==> src/rtl/fetch_unit.sv <==
// Instruction fetch stage: owns the fetch PC, issues in-order requests to imem,
// buffers returned words with their PCs in a prefetch queue, and flushes on redirect.
module fetch_unit #(
    parameter int          DEPTH  = 4,
    parameter logic [63:0] INITPC = 64'h0000000000000000
) (
    input  logic        clk,
    input  logic        reset,
    output logic        imem_req_valid,
    output logic [63:0] imem_req_addr,
    input  logic        imem_req_ready,
    input  logic        imem_rsp_valid,
    input  logic [31:0] imem_rsp_data,
    input  logic        redirect,
    input  logic [63:0] redirect_pc,
    input  logic        halt,
    output logic        inst_valid,
    output logic [31:0] inst,
    output logic [63:0] inst_pc,
    input  logic        inst_ready
);
    localparam int AW = $clog2(DEPTH);
    localparam int CW = AW + 1;
    localparam logic [CW-1:0] FULL = CW'(DEPTH);

    typedef enum logic [1:0] {FETCH, DRAIN, STOPPED} state_t;
    state_t state, state_n;

    logic [63:0]   fetch_pc, rsp_pc, target;
    logic [CW-1:0] outstanding, out_n, drop, drop_n, count;
    logic [AW-1:0] head, tail;
    logic [31:0]   q_data [DEPTH];
    logic [63:0]   q_pc   [DEPTH];
    logic          req_hs, push, pop;
    logic [CW:0]   credit_used;

    assign target      = redirect_pc & ~64'h3;
    // Credit covers both in-flight and queued words, so a response can never overflow the queue.
    assign credit_used = {1'b0, outstanding} + {1'b0, count};

    assign imem_req_valid = reset && !halt && (credit_used < {1'b0, FULL});
    assign imem_req_addr  = fetch_pc;
    assign inst_valid     = (count != '0);
    assign inst           = q_data[head];
    assign inst_pc        = q_pc[head];

    always_comb begin
        req_hs  = imem_req_valid && imem_req_ready;
        push    = imem_rsp_valid && (drop == '0) && !redirect;
        pop     = inst_valid && inst_ready && !redirect;
        out_n   = outstanding;
        drop_n  = drop;
        state_n = state;
        if (req_hs && !imem_rsp_valid)
            out_n = outstanding + CW'(1);
        else if (!req_hs && imem_rsp_valid)
            out_n = outstanding - CW'(1);
        // Everything still in flight after this cycle belongs to the old path.
        if (redirect)
            drop_n = out_n;
        else if (imem_rsp_valid && drop != '0)
            drop_n = drop - CW'(1);
        if (halt && out_n == '0)
            state_n = STOPPED;
        else if (drop_n != '0)
            state_n = DRAIN;
        else
            state_n = FETCH;
    end

    always_ff @(posedge clk or negedge reset) begin
        if (!reset) begin
            state       <= FETCH;
            fetch_pc    <= INITPC;
            rsp_pc      <= INITPC;
            outstanding <= '0;
            drop        <= '0;
            count       <= '0;
            head        <= '0;
            tail        <= '0;
            for (int i = 0; i < DEPTH; i++) begin
                q_data[i] <= '0;
                q_pc[i]   <= '0;
            end
        end else begin
            state       <= state_n;
            outstanding <= out_n;
            drop        <= drop_n;
            if (redirect) begin
                fetch_pc <= target;
                rsp_pc   <= target;
                head     <= '0;
                tail     <= '0;
                count    <= '0;
            end else begin
                if (req_hs)
                    fetch_pc <= fetch_pc + 64'd4;
                if (push) begin
                    q_data[tail] <= imem_rsp_data;
                    q_pc[tail]   <= rsp_pc;
                    tail         <= tail + AW'(1);
                    rsp_pc       <= rsp_pc + 64'd4;
                end
                if (pop)
                    head <= head + AW'(1);
                if (push && !pop)
                    count <= count + CW'(1);
                else if (pop && !push)
                    count <= count - CW'(1);
            end
        end
    end

    a_no_overflow: assert property (@(posedge clk) disable iff (!reset)
        !(push && count == FULL));
    a_drain_state: assert property (@(posedge clk) disable iff (!reset)
        (state == DRAIN) == (drop != '0));

endmodule

==> config.mk <==
export PLATFORM = ihp-sg13g2
export DESIGN_NAME = fetch_unit
export DESIGN_NICKNAME = d
export VERILOG_FILES = /design/src/rtl/fetch_unit.sv
export SDC_FILE = /design/constraint.sdc
export NUM_CORES = 1
export LEC_CHECK = 0
export ABC_AREA = 1
export BUFFER_PORTS_ARGS = -buffer_cell sg13g2_buf_2
export CORE_AREA = 18 18 382 385
export DETAILED_ROUTE_END_ITERATION = 16
export DIE_AREA = 0 0 400 403
export PLACE_DENSITY = 0.57
export SLEW_MARGIN = 20
export SYNTH_ARGS = -nofsm -noshare
export SYNTH_HDL_FRONTEND = slang
export SYNTH_SLANG_ARGS = --single-unit
==> constraint.sdc <==
create_clock -name clk -period 7.1 [get_ports clk]
set_input_delay 0 -clock clk [delete_from_list [all_inputs] [get_ports clk]]
set_output_delay 0 -clock clk [all_outputs]
set_load 0.02 [all_outputs]
### After elaboration in Yosys (flattened, before gate mapping)

Index checks and enable logic that the tools add are counted.

* bits in registers: 525
* bits of input ports: 103
* output and inout bits: 162
* logic and storage cells: 87

* add/subtract/negate cells: 10
* order comparisons: 4
* multiplexer cells: 27
* bitwise gates (word level): 3
* reduce and logical (&&, ||, !) cells: 28

Operators with widths (count)
* $mux 64: 7
* $bwmux 256: 1
* $add 64x3->64 const B: 2
* $bmux 64 s2: 1
* $bwmux 128: 1
* $demux 64 s2: 1
* $mux 32: 3
* $bmux 32 s2: 1
* $demux 32 s2: 1
* $mux 3: 7
* $logic_and 1x1->1: 13
* $reduce_bool 3->1: 3
* $sub 3x1->3 const B: 3
* $mux 2: 4
* $reduce_bool 2->1: 4
* $add 3x1->3 const B: 2
* $ge 3x3->1 const B: 2
* $logic_not 1->1: 6
* $not 2->3: 2
* $add 2x1->2 const B: 2
* $add 3x3->4: 1
* $lt 4x3->1 const B: 1
* $logic_not 3->1: 1
* $lt 3x1->1 const B: 1
* 2 further kinds: 2

### Logic depth before layout (Yosys ltp)

Gate-level depths: netlist of the first run.

* depth in word-level cells: 9
* gate-level depth with buffers: 24
* depth with buffers taken out: 23

### Least setup slack after synthesis of the first run

OpenSTA, ideal clock, no wires.

* path type: register to register
* from: register fetch_pc[2], in the netlist imem_req_addr[2]
* to: register fetch_pc[53], in the netlist imem_req_addr[53]
* library setup time: 0.126 ns
* data arrival time: 2.475 ns
* data required time: 6.974 ns
* setup slack: 4.499 ns
* stages on the path, launching flop included: 24
* path buffers: 5
* clock period less this slack: 2.601 ns
* cells stage by stage: dfrbpq_1 buf_8 nand2_2 nor3_2 nand4_1 buf_4 nor3_2 nand4_1 buf_4 nor2_2 nand3_1 nor2_2 nand2_2 nor4_2 nand3_1 buf_4 nor3_2 inv_1 nor2b_2 buf_4 nand2_1 nor3_1 xnor2_1 o21ai_1

* word-level cells in the longest chain between the ends: 3

RTL lines
* from (decl): line 29 `logic [63:0] fetch_pc, rsp_pc, target;`
* from (signal assigned): line 90 `fetch_pc <= target;`
* from (signal assigned): line 97 `fetch_pc <= fetch_pc + 64'd4;`
* $add 64x3->64: line 97
* $mux 64: line 96 `if (req_hs)`
* $mux 64: line 89 `if (redirect) begin`

No other way between the ends. The select of a mux whose other input is x is not followed.
A chain may end at the register's enable or synchronous reset.

### Final worst setup path of the first run

* from: register fetch_pc[2], in the netlist imem_req_addr[2]
* to: register fetch_pc[63], in the netlist imem_req_addr[63]

Same word-level chain as after synthesis.

==> results.yml, run 1 <==
timing:
  clock_skew_ns: 0.0137
  hold_viol_final: 0
  timing.hold.ws_ns: 0.0358
  relSlewSlack: 0.787
  setup_tns_ns: 0
  setup_violations: 0
  post-route-min-period_ns: 3.46
  min_period_over_period: 0.487
  worstMarginPinSlew_ns: 0.535
  slew_violations: 0
  drv_fanout: 1
  grt_setup_unrepaired: "false"
  max_freq_mhz: 289
worst_setup_path:
  path_cells: "nand2_2, nor3_2, nand4_1, nor3_2, nand4_1, nor2_2, nand3_1, nor2_2, nand2_2, nor4_2, nand3_1, nor3_2, nand4_1, nor2_2, nand4_1, a21oi_2, nand2_2, nand2_2"
  rr_startpoint: "imem_req_addr[2]"
  r2r-end: "imem_req_addr[63]"
  crit_path_max_incr_delay_ns: 0.31
  crit_type: "flip-flop to flip-flop"
  slowest_stage: "nand4_1"
  critPathLaunch: "imem_req_addr[2]"
  reg2reg_depth: 18
  cp.depth: 18
  required_ns: 7.32
  endpoint_kind: "flip-flop"
  ff2ff_setup_slack_ns: 3.64
  cp.arrival_ns: 3.68
  startpoint_type: "flip-flop"
  path_buf_inv: 0
  critPathTopFamily: "simple AND/OR/NAND/NOR gates"
  path_max_fanout: 5
clocking:
  clk_pin_slew_ns: 0.03
  cts_setup_buffers: 0
  clockBufferDepth: 3
  clock_sinks: 513
  numCtsBuffers: 82
  clockRootBuffer: "buf_16"
  cts_tree: "done"
  htreeDepth: 4
  clk-insertion-delay-late_ns: 0.34
placed_design:
  placed_area_sq_mm: 0.0489
  dp_hpwl_microns: 81500
  io_buffer_count: 258
  routabilityCongestion: 0.522
layout:
  area_delta_synth_final_pct: 19.7
  final_util: 0.417
  antennaDiodeCount: 0
  nets: 3631
  drive_gt1_frac: 0.113
  layout_commonest_cell: "nand2_1"
  final_cell_mix: "659 x nand2_1, 513 x dfrbpq_1, 403 x o21ai_1"
  stdcell_area_sq_mm: 0.0549
  fillers: 8084
floorplan:
  die_h_microns: 403
  start_util: 0.348
  row_count: 96
  core-area_sq_mm: 0.132
  tapCellCount: 0
  io_pins: 265
  die-area_sq_mm: 0.161
  die_w_microns: 400
global_routing:
  grt.total_usage: 0.0838
  antenna_found_initial: 0
  overflow: 0
  grt_max_degree: 17
  grt_pass1_wl_microns: 160000
  grt_pass1_vias: 23200
job:
  max_cap_viol_count: 0
synth:
  syn_area_per_cell_sq_um: 15.4
  synth.top_cell.area_share: 0.547
  synthCells: 2990
  synth_area_leader_cell: "dfrbpq_1"
  synth_cell_types: 33
  ys_warn_count: 1
  synth_flop_cell: "dfrbpq_1"
  synth.top_cells.by_area: "dfrbpq_1 55%, nand2_1 10%, o21ai_1 8.0%, a21oi_1 6.6%, a22oi_1 4.0%"
  syn_area_sq_mm: 0.0459
  synth-seq-cells: 513
  yosysSeqAreaShare: 0.547
power_and_ir_drop:
  p_leak_nw: 5140
  power_mw: 10.4
  peakVddDrop_mv: 3.16
  powerDensity_mw_per_mm2: 190
status:
  status: "finished, violations left"
  violations: "max-fanout violations"
detailed_routing:
  wire_per_inst_microns: 29.7
  route.detailed.drc: 0
  drt_iter0_markers: 984
  vias_per_cell: 6.25
  drt-pass1-iter-count: 5
  ant_nets: 0
  wl_microns: 105000
  vias: 22100
hold_path:
  holdPathEnd: "head[1]"
  hold_start: "inst_ready"
  min_path_type: "input pin to flip-flop"
  hold_path_depth: 4
==> Yosys cell counts (13+ instances only) <==
cell type,n
nand2b_1,14
a22oi_1,169
nand2_1,659
nor3_1,32
o21ai_1,403
xnor2_1,54
dfrbpq_1,513
buf_1,246
nor2_2,13
a21oi_1,335
inv_1,199
nand3_1,91
nor2_1,153
nand4_1,26
nor3_2,13
==> layer usage <==
| layer | wire [microns] | part of all wire | global-route usage | vias to the layer above |
|---|---|---|---|---|
| Metal1 | - | - | - | 11500 |
| Metal2 | 51800 | 0.49 | 0.189 | 10300 |
| Metal3 | 51800 | 0.49 | 0.149 | 292 |
| Metal4 | 1710 | 0.016 | 0 | 5 |
| Metal5 | 24 | 0.00023 | 0 | - |
==> cells by family (layout without fill, tap and decap cells) <==
family,Yosys count,count (layout),share of synthesized area
AND/OR/NAND/NOR,1049,1049,0.181
flip-flops,513,513,0.547
other,1,4,0.000158
AO/OA/AOI/OAI,912,912,0.187
XOR/XNOR,57,57,0.0180
buffers and inverters,458,1008,0.0658
==> worst reg2reg max path, stage delays in order (launching register included) <==
cell and delay (ns):
dfrbpq_1 0.23, nand2_2 0.11, nor3_2 0.23, nand4_1 0.28, nor3_2 0.18, nand4_1 0.31, nor2_2 0.14, nand3_1 0.18
nor2_2 0.11, nand2_2 0.10, nor4_2 0.21, nand3_1 0.28, nor3_2 0.18, nand4_1 0.28, nor2_2 0.18, nand4_1 0.15
a21oi_2 0.09, nand2_2 0.06, nand2_2 0.03
==> state kept, by name (all words and copies together) (netlist names) <==
register / count
imem_req_addr: 62
count: 3
head: 2
q_pc: 248
q_data: 128
tail: 2
rsp_pc: 62
drop: 3
outstanding: 3
==> worst max path at each step <==
stage,slack (ns),to
2_1_floorplan,4.50,imem_req_addr[53]
3_3_place_gp,3.73,imem_req_addr[63]
3_5_place_dp,3.64,imem_req_addr[63]
4_1_cts,3.64,imem_req_addr[63]
5_1_grt,3.29,imem_req_addr[63]
6_report,3.64,imem_req_addr[63]
==> through the flow <==
step,setup slack (ns),std cells
CTS,3.64,3543
finish,3.64,3543
floorplan,4.50,2993
global placement,3.73,3348
detailed placement,3.64,3348
global route,3.29,3543
==> report_power, final <==
part           internal, mW  switching [mW]
combinational         0.761            1.37
clock                  2.00           0.954
sequential             5.03           0.317
==> cell type report <==
cell class	instances	area (sq um)	share of cell area
multi-input combinational	2018	17800	0.323
tie	4	29.0	0.000528
clock buffer	98	4450	0.0809
sequential	513	25100	0.457
inverter	201	1100	0.0200
clock inverter	1	5.44	0.0000991
timing repair buffer	708	6480	0.118
==> what timing repair did <==
| action | in CTS | in global routing |
|---|---|---|
| endpoints found under the setup margin | 0 | 0 |
| hold endpoints to repair | 261 | 0 |
| hold buffers | 96 | 0 |
| resized for setup | 0 | 0 |
Power figures use the tool's default switching activity.
==> inputs of run 2 (changes only) <==
==> constraint.sdc (replaced) <==
create_clock -name clk -period 3.45 [get_ports clk]
set_input_delay 0 -clock clk [delete_from_list [all_inputs] [get_ports clk]]
set_output_delay 0 -clock clk [all_outputs]
set_load 0.02 [all_outputs]
==> run 2 against run 1 <==
  * The flow still finishes with violations (max-fanout violations)
  * Clock-buffer cell count unchanged
  * Hold slack improved by 0.0092 ns
  * Flip-flop and latch count unchanged
  * First-iteration DRC count increased by 12%
  * Clock skew decreased by 0.0060 ns
  * Non-clock buffer count increased by 14
  * Critical path depth increased by 1
  * Final cell count increased by 0.40%
  * Routed wire length increased by 2.5%
  * Highest routed layer is now Metal4
==> results.yml, run 2 (synthesis results as in run 1) <==
worst_setup_path:
  cp.arrival_ns: 3.26
  crit_path_max_incr_delay_ns: 0.28
  crit_type: "flip-flop to flip-flop"
  endpoint_kind: "flip-flop"
  path_max_fanout: 7
  slowest_stage: "nor3_2"
  path_buf_inv: 1
  path_cells: "inv_2, nor2_2, nand2_2, nor2_2, nand3_1, nor2_2, nand2_2, nor2_2, nand3_1, nor2_1, nand4_1, nor4_2, nand4_1, nor3_1, nand3_1, nor3_2, nand3_1, xnor2_1, o21ai_1"
  required_ns: 3.66
  startpoint_type: "flip-flop"
  critPathTopFamily: "simple AND/OR/NAND/NOR gates"
timing:
  setup_tns_ns: 0
  drv_fanout: 1
  relSlewSlack: 0.780
  post-route-min-period_ns: 3.06
  timing.hold.ws_ns: 0.0450
  max_freq_mhz: 327
  grt_setup_unrepaired: "false"
  min_period_over_period: 0.886
  slew_violations: 0
  worstMarginPinSlew_ns: 0.551
  hold_viol_final: 0
  setup_violations: 0
  clock_skew_ns: 0.00766
layout:
  regMostFlops: "q_pc"
  stdcell_area_sq_mm: 0.0551
  antennaDiodeCount: 0
  multi_input_area_sq_mm: 0.0178
  fillers: 8182
  largest_reg_flops: 248
  area_delta_synth_final_pct: 20.0
  nets: 3645
  final_cell_mix: "659 x nand2_1, 513 x dfrbpq_1, 403 x o21ai_1"
  seq_area_sq_mm: 0.0251
  layout_commonest_cell: "nand2_1"
  final_util: 0.418
  reg_top3: "q_pc x248, q_data x128"
  drive_gt1_frac: 0.116
floorplan:
  io_pins: 265
  core-area_sq_mm: 0.132
  start_util: 0.348
  die-area_sq_mm: 0.161
  tapCellCount: 0
  die_h_microns: 403
  die_w_microns: 400
  row_count: 96
placed_design:
  io_buffer_count: 258
  placed_area_sq_mm: 0.0490
  dp_hpwl_microns: 83100
  routabilityCongestion: 0.526
power_and_ir_drop:
  p_leak_nw: 5110
  switchingPower_mw: 5.45
  peakVddDrop_mv: 5.44
  pwr-share-seq: 0.512
  powerDensity_mw_per_mm2: 390
  combPwrFrac: 0.205
  p_int_mw: 16.0
  power_mw: 21.5
  p_sw_frac: 0.254
  power_frac_clock: 0.283
global_routing:
  overflow: 0
  grt_pass1_vias: 23300
  grt_max_degree: 17
  grt.total_usage: 0.0862
  grt_pass1_wl_microns: 163000
  antenna_found_initial: 0
clocking:
  clk-insertion-delay-late_ns: 0.34
  htreeDepth: 4
  clockRootBuffer: "buf_16"
  cts_tree: "done"
  numCtsBuffers: 82
  clk_pin_slew_ns: 0.02
  clock_sinks: 513
  clockBufferDepth: 3
hold_path:
  min_path_type: "input pin to flip-flop"
detailed_routing:
  wire_per_inst_microns: 30.3
  vias_per_cell: 6.26
  drt-pass1-iter-count: 6
  route.detailed.drc: 0
  drt_iter0_markers: 1099
  ant_nets: 0
  vias: 22300
  wl_microns: 108000
status:
  status: "finished, violations left"
  violations: "max-fanout violations"
job:
  max_cap_viol_count: 0
==> run 2: cell types whose count changed in the layout (fill, tap and decap cells not counted) <==
cell,previous run,this run
buf_2,258,265
buf_4,0,5
dlygate4sd3_1,96,97
buf_1,354,355
==> run 2: worst paths after layout <==
path | start | endpoint | slack [ns] | cells past startpoint
max | rsp_pc[4] | rsp_pc[54] | 0.39 | 19
min | inst_ready | head[1] | 0.05 | 4
max reg2reg | rsp_pc[4] | rsp_pc[54] | 0.39 | 19
min reg2reg | q_pc[7] | q_pc[7] | 0.29 | 2
max in group asynchronous | reset | q_data[103] | 1.41 | 9
min in group asynchronous | reset | imem_req_addr[8] | 0.34 | 2
==> run 2: timing repair <==
item                       in CTS  in global routing
gates resized for setup         0                  0
setup buffers                   0                  2
hold endpoints to repair      261                  0
hold buffers                   97                  0
setup endpoints to repair       0                  1
==> run 2: power by group through the flow <==
stage / registers [mW] / logic (mW) / clock network, mW
floorplan: 10.9 / 2.69 / 0
global placement: 11.1 / 4.37 / 0
detailed placement: 11.1 / 4.42 / 0
CTS: 11.0 / 4.51 / 6.15
global route: 11.1 / 4.98 / 6.38
finish: 11.0 / 4.40 / 6.09
==> run 2: metrics by stage <==
step / setup WS [ns] / std cells
after CTS: 0.282 / 3555
after global routing: 0.0472 / 3557
final: 0.394 / 3557
after global placement: 0.331 / 3359
after floorplan: 0.849 / 2993
after detailed placement: 0.315 / 3359
==> run 2: final cells by class <==
type | instances | share of cell area
Clock buffer | 98 | 0.0807
Clock inverter | 1 | 0.0000988
Inverter | 201 | 0.0200
Multi-Input combinational cell | 2018 | 0.322
Sequential cell | 513 | 0.456
Tie cell | 4 | 0.000527
Timing Repair Buffer | 722 | 0.120
==> run 2: layer usage <==
metal | share of wire | wire length [microns] | global-route usage | vias to the layer above
Metal4 | 0.015 | 1570 | 0.0000262 | 0
Metal2 | 0.50 | 53400 | 0.195 | 10400
Metal3 | 0.49 | 52900 | 0.153 | 273
Metal5 | 0 | 0 | 0 | -
Metal1 | - | - | - | 11600
==> run 2: worst reg2reg max path, delay by kind of cell (launching register included) <==
family	cells	stage delay (ns)
AND/OR/NAND/NOR	16	2.45
AO/OA/AOI/OAI	1	0.09
buffers and inverters	1	0.09
flip-flops	1	0.19
XOR/XNOR	1	0.13
==> inputs of run 3 (changes only) <==
--- a/config.mk
+++ b/config.mk
@@ -7,10 +7,10 @@
 export LEC_CHECK = 0
 export ABC_AREA = 1
 export BUFFER_PORTS_ARGS = -buffer_cell sg13g2_buf_2
-export CORE_AREA = 18 18 382 385
+export CORE_AREA = 18 18 308 311
 export DETAILED_ROUTE_END_ITERATION = 16
-export DIE_AREA = 0 0 400 403
-export PLACE_DENSITY = 0.57
+export DIE_AREA = 0 0 326 329
+export PLACE_DENSITY = 0.81
 export SLEW_MARGIN = 20
 export SYNTH_ARGS = -nofsm -noshare
 export SYNTH_HDL_FRONTEND = slang
==> run 3 against run 2 <==
  * The run still ends with max-fanout violations unresolved
  * Final cell count unchanged
  * Global-route usage up 4.1 points
  * Critical path type unchanged
  * Largest power group unchanged
  * Routed wire length down 0.93%
==> results.yml, run 3 (synthesis results as in run 1) <==
layout:
  final_cell_mix: "659 x nand2_1, 513 x dfrbpq_1, 403 x o21ai_1"
  nets: 3645
  final_util: 0.654
  antennaDiodeCount: 0
  area_delta_synth_final_pct: 20.0
  drive_gt1_frac: 0.117
  reg_top3: "q_pc x248, q_data x128"
  largest_reg_flops: 248
  instances_no_fill: 3557
  regMostFlops: "q_pc"
  layout_commonest_cell: "nand2_1"
  stdcell_area_sq_mm: 0.0551
timing:
  clock_skew_ns: 0.00725
  worst_slack_ns: 0.337
  setup_tns_ns: 0
  slew_violations: 0
  relSlewSlack: 0.711
  max_freq_mhz: 321
  grt_setup_unrepaired: "false"
  min_period_over_period: 0.902
  drv_fanout: 1
  setup_violations: 0
  hold_viol_final: 0
  worstMarginPinSlew_ns: 0.724
  post-route-min-period_ns: 3.11
job:
  max_cap_viol_count: 0
clocking:
  clk-insertion-delay-late_ns: 0.32
  clk_pin_slew_ns: 0.03
  clockBufferDepth: 3
  cts_tree: "done"
  ctsResizeCount: 0
  htreeDepth: 4
  clock_sinks: 513
  numCtsBuffers: 82
  clockRootBuffer: "buf_16"
worst_setup_path:
  crit_type: "flip-flop to flip-flop"
  path_cells: "nand2_2, nor3_2, nand4_1, buf_4, nor3_2, nand4_1, nor2_2, nand3_1, nor2_2, nand2_2, nor4_2, nand2_2, nor2_2, nand4_1, nor4_1, a21oi_1, nor2_1, nand2_1, nand3_1"
  reg2reg_depth: 19
  startpoint_type: "flip-flop"
  slowest_stage: "nor4_1"
  path_max_fanout: 5
  crit_path_max_incr_delay_ns: 0.29
  rr_startpoint: "imem_req_addr[2]"
  required_ns: 3.66
  cp.arrival_ns: 3.32
  r2r-end: "imem_req_addr[56]"
  endpoint_kind: "flip-flop"
  ff2ff_setup_slack_ns: 0.34
power_and_ir_drop:
  switchingPower_mw: 5.57
  peakVddDrop_mv: 19.4
  p_sw_frac: 0.258
  pwr-share-seq: 0.512
  power_frac_clock: 0.279
  p_leak_nw: 2250
  combPwrFrac: 0.209
  powerDensity_mw_per_mm2: 392
  p_int_mw: 16.0
floorplan:
  die_w_microns: 326
  row_count: 77
  core-area_sq_mm: 0.0842
  die-area_sq_mm: 0.107
  io_pins: 265
  die_h_microns: 329
  tapCellCount: 0
  start_util: 0.545
global_routing:
  overflow: 0
  grt_use_metal2: 0.312
  use_metal4: 0.00309
  grt-busiest-layer: "Metal2"
  grt_pass1_vias: 23600
  antenna_found_initial: 0
  grt_max_degree: 17
  grt_pass1_wl_microns: 165000
  grt.total_usage: 0.127
  use_metal3: 0.205
detailed_routing:
  vias_per_cell: 6.74
  wire_per_inst_microns: 30.0
  wl_microns: 107000
  drt_iter0_markers: 1674
  drt-pass1-iter-count: 4
  ant_nets: 0
  route.detailed.drc: 0
  vias: 24000
hold_path:
  min_path_type: "input pin to flip-flop"
  hold_start: "imem_req_ready"
  holdPathEnd: "outstanding[0]"
  hold_path_depth: 5
placed_design:
  dp_hpwl_microns: 78900
  placedCellCount: 3357
  place_ws_ns: 0.317
  io_buffer_count: 258
  routabilityCongestion: 0.551
  placed_area_sq_mm: 0.0490
status:
  status: "finished, violations left"
  violations: "max-fanout violations"
run 3: cell count changes in the layout (fill, tap and decap cells not counted):
cell | previous run | this run
buf_1 | 355 | 352
buf_2 | 265 | 271
buf_4 | 5 | 2
run 3: worst max path at each step:
stage                     start           endpoint  slack [ns]  depth (start not counted)
6_report       imem_req_addr[2]  imem_req_addr[56]        0.34                         19
5_1_grt               rsp_pc[2]         rsp_pc[62]        0.02                         20
4_1_cts        imem_req_addr[2]  imem_req_addr[63]        0.26                         18
3_5_place_dp   imem_req_addr[2]  imem_req_addr[63]        0.32                         18
3_3_place_gp   imem_req_addr[2]  imem_req_addr[63]        0.42                         18
2_1_floorplan  imem_req_addr[2]  imem_req_addr[53]        0.85                         23
run 3: what timing repair did:
action / in CTS / in global routing
setup endpoints to repair: 0 / 6
endpoints found under the hold margin: 258 / 0
setup buffers: 0 / 4
hold buffers: 97 / 0
run 3: final cells by class:
cell class | count | area [sq um]
Clock buffer | 98 | 4450
Fill cell | 3819 | 29200
Inverter | 201 | 1100
Clock inverter | 1 | 5.44
Tie cell | 4 | 29.0
Timing Repair Buffer | 722 | 6630
Sequential cell | 513 | 25100
Multi-Input combinational cell | 2018 | 17800
run 3: critical path, delay by kind of cell, from the launching register on:
| kind | cells | cell delay, ns |
|---|---|---|
| and+or+nand+nor | 17 | 2.51 |
| AOI/OAI and AO/OA | 1 | 0.13 |
| buffers and inverters | 1 | 0.11 |
| DFF | 1 | 0.25 |
run 3: metal layers:
metal / up-vias / routed length (microns)
Metal5: - / 37
Metal4: 6 / 5930
Metal3: 1046 / 48900
Metal2: 11300 / 52000
Metal1: 11600 / -
run 3: power by group through the flow:
stage	Clock [mW]	Sequential, mW	Combinational (mW)
after floorplan	0	10.9	2.69
after global placement	0	11.0	4.24
after detailed placement	0	11.1	4.39
after CTS	6.03	11.0	4.51
after global routing	6.25	11.2	4.99
final	6.02	11.1	4.52
run 3: stage by stage:
stage               hold slack [ns]  power, mW
detailed placement            0.204       15.5
finish                       0.0934       21.6
CTS                          0.0246       21.6
global placement              0.190       15.3
global route                 0.0520       22.4
floorplan                    0.0970       13.5
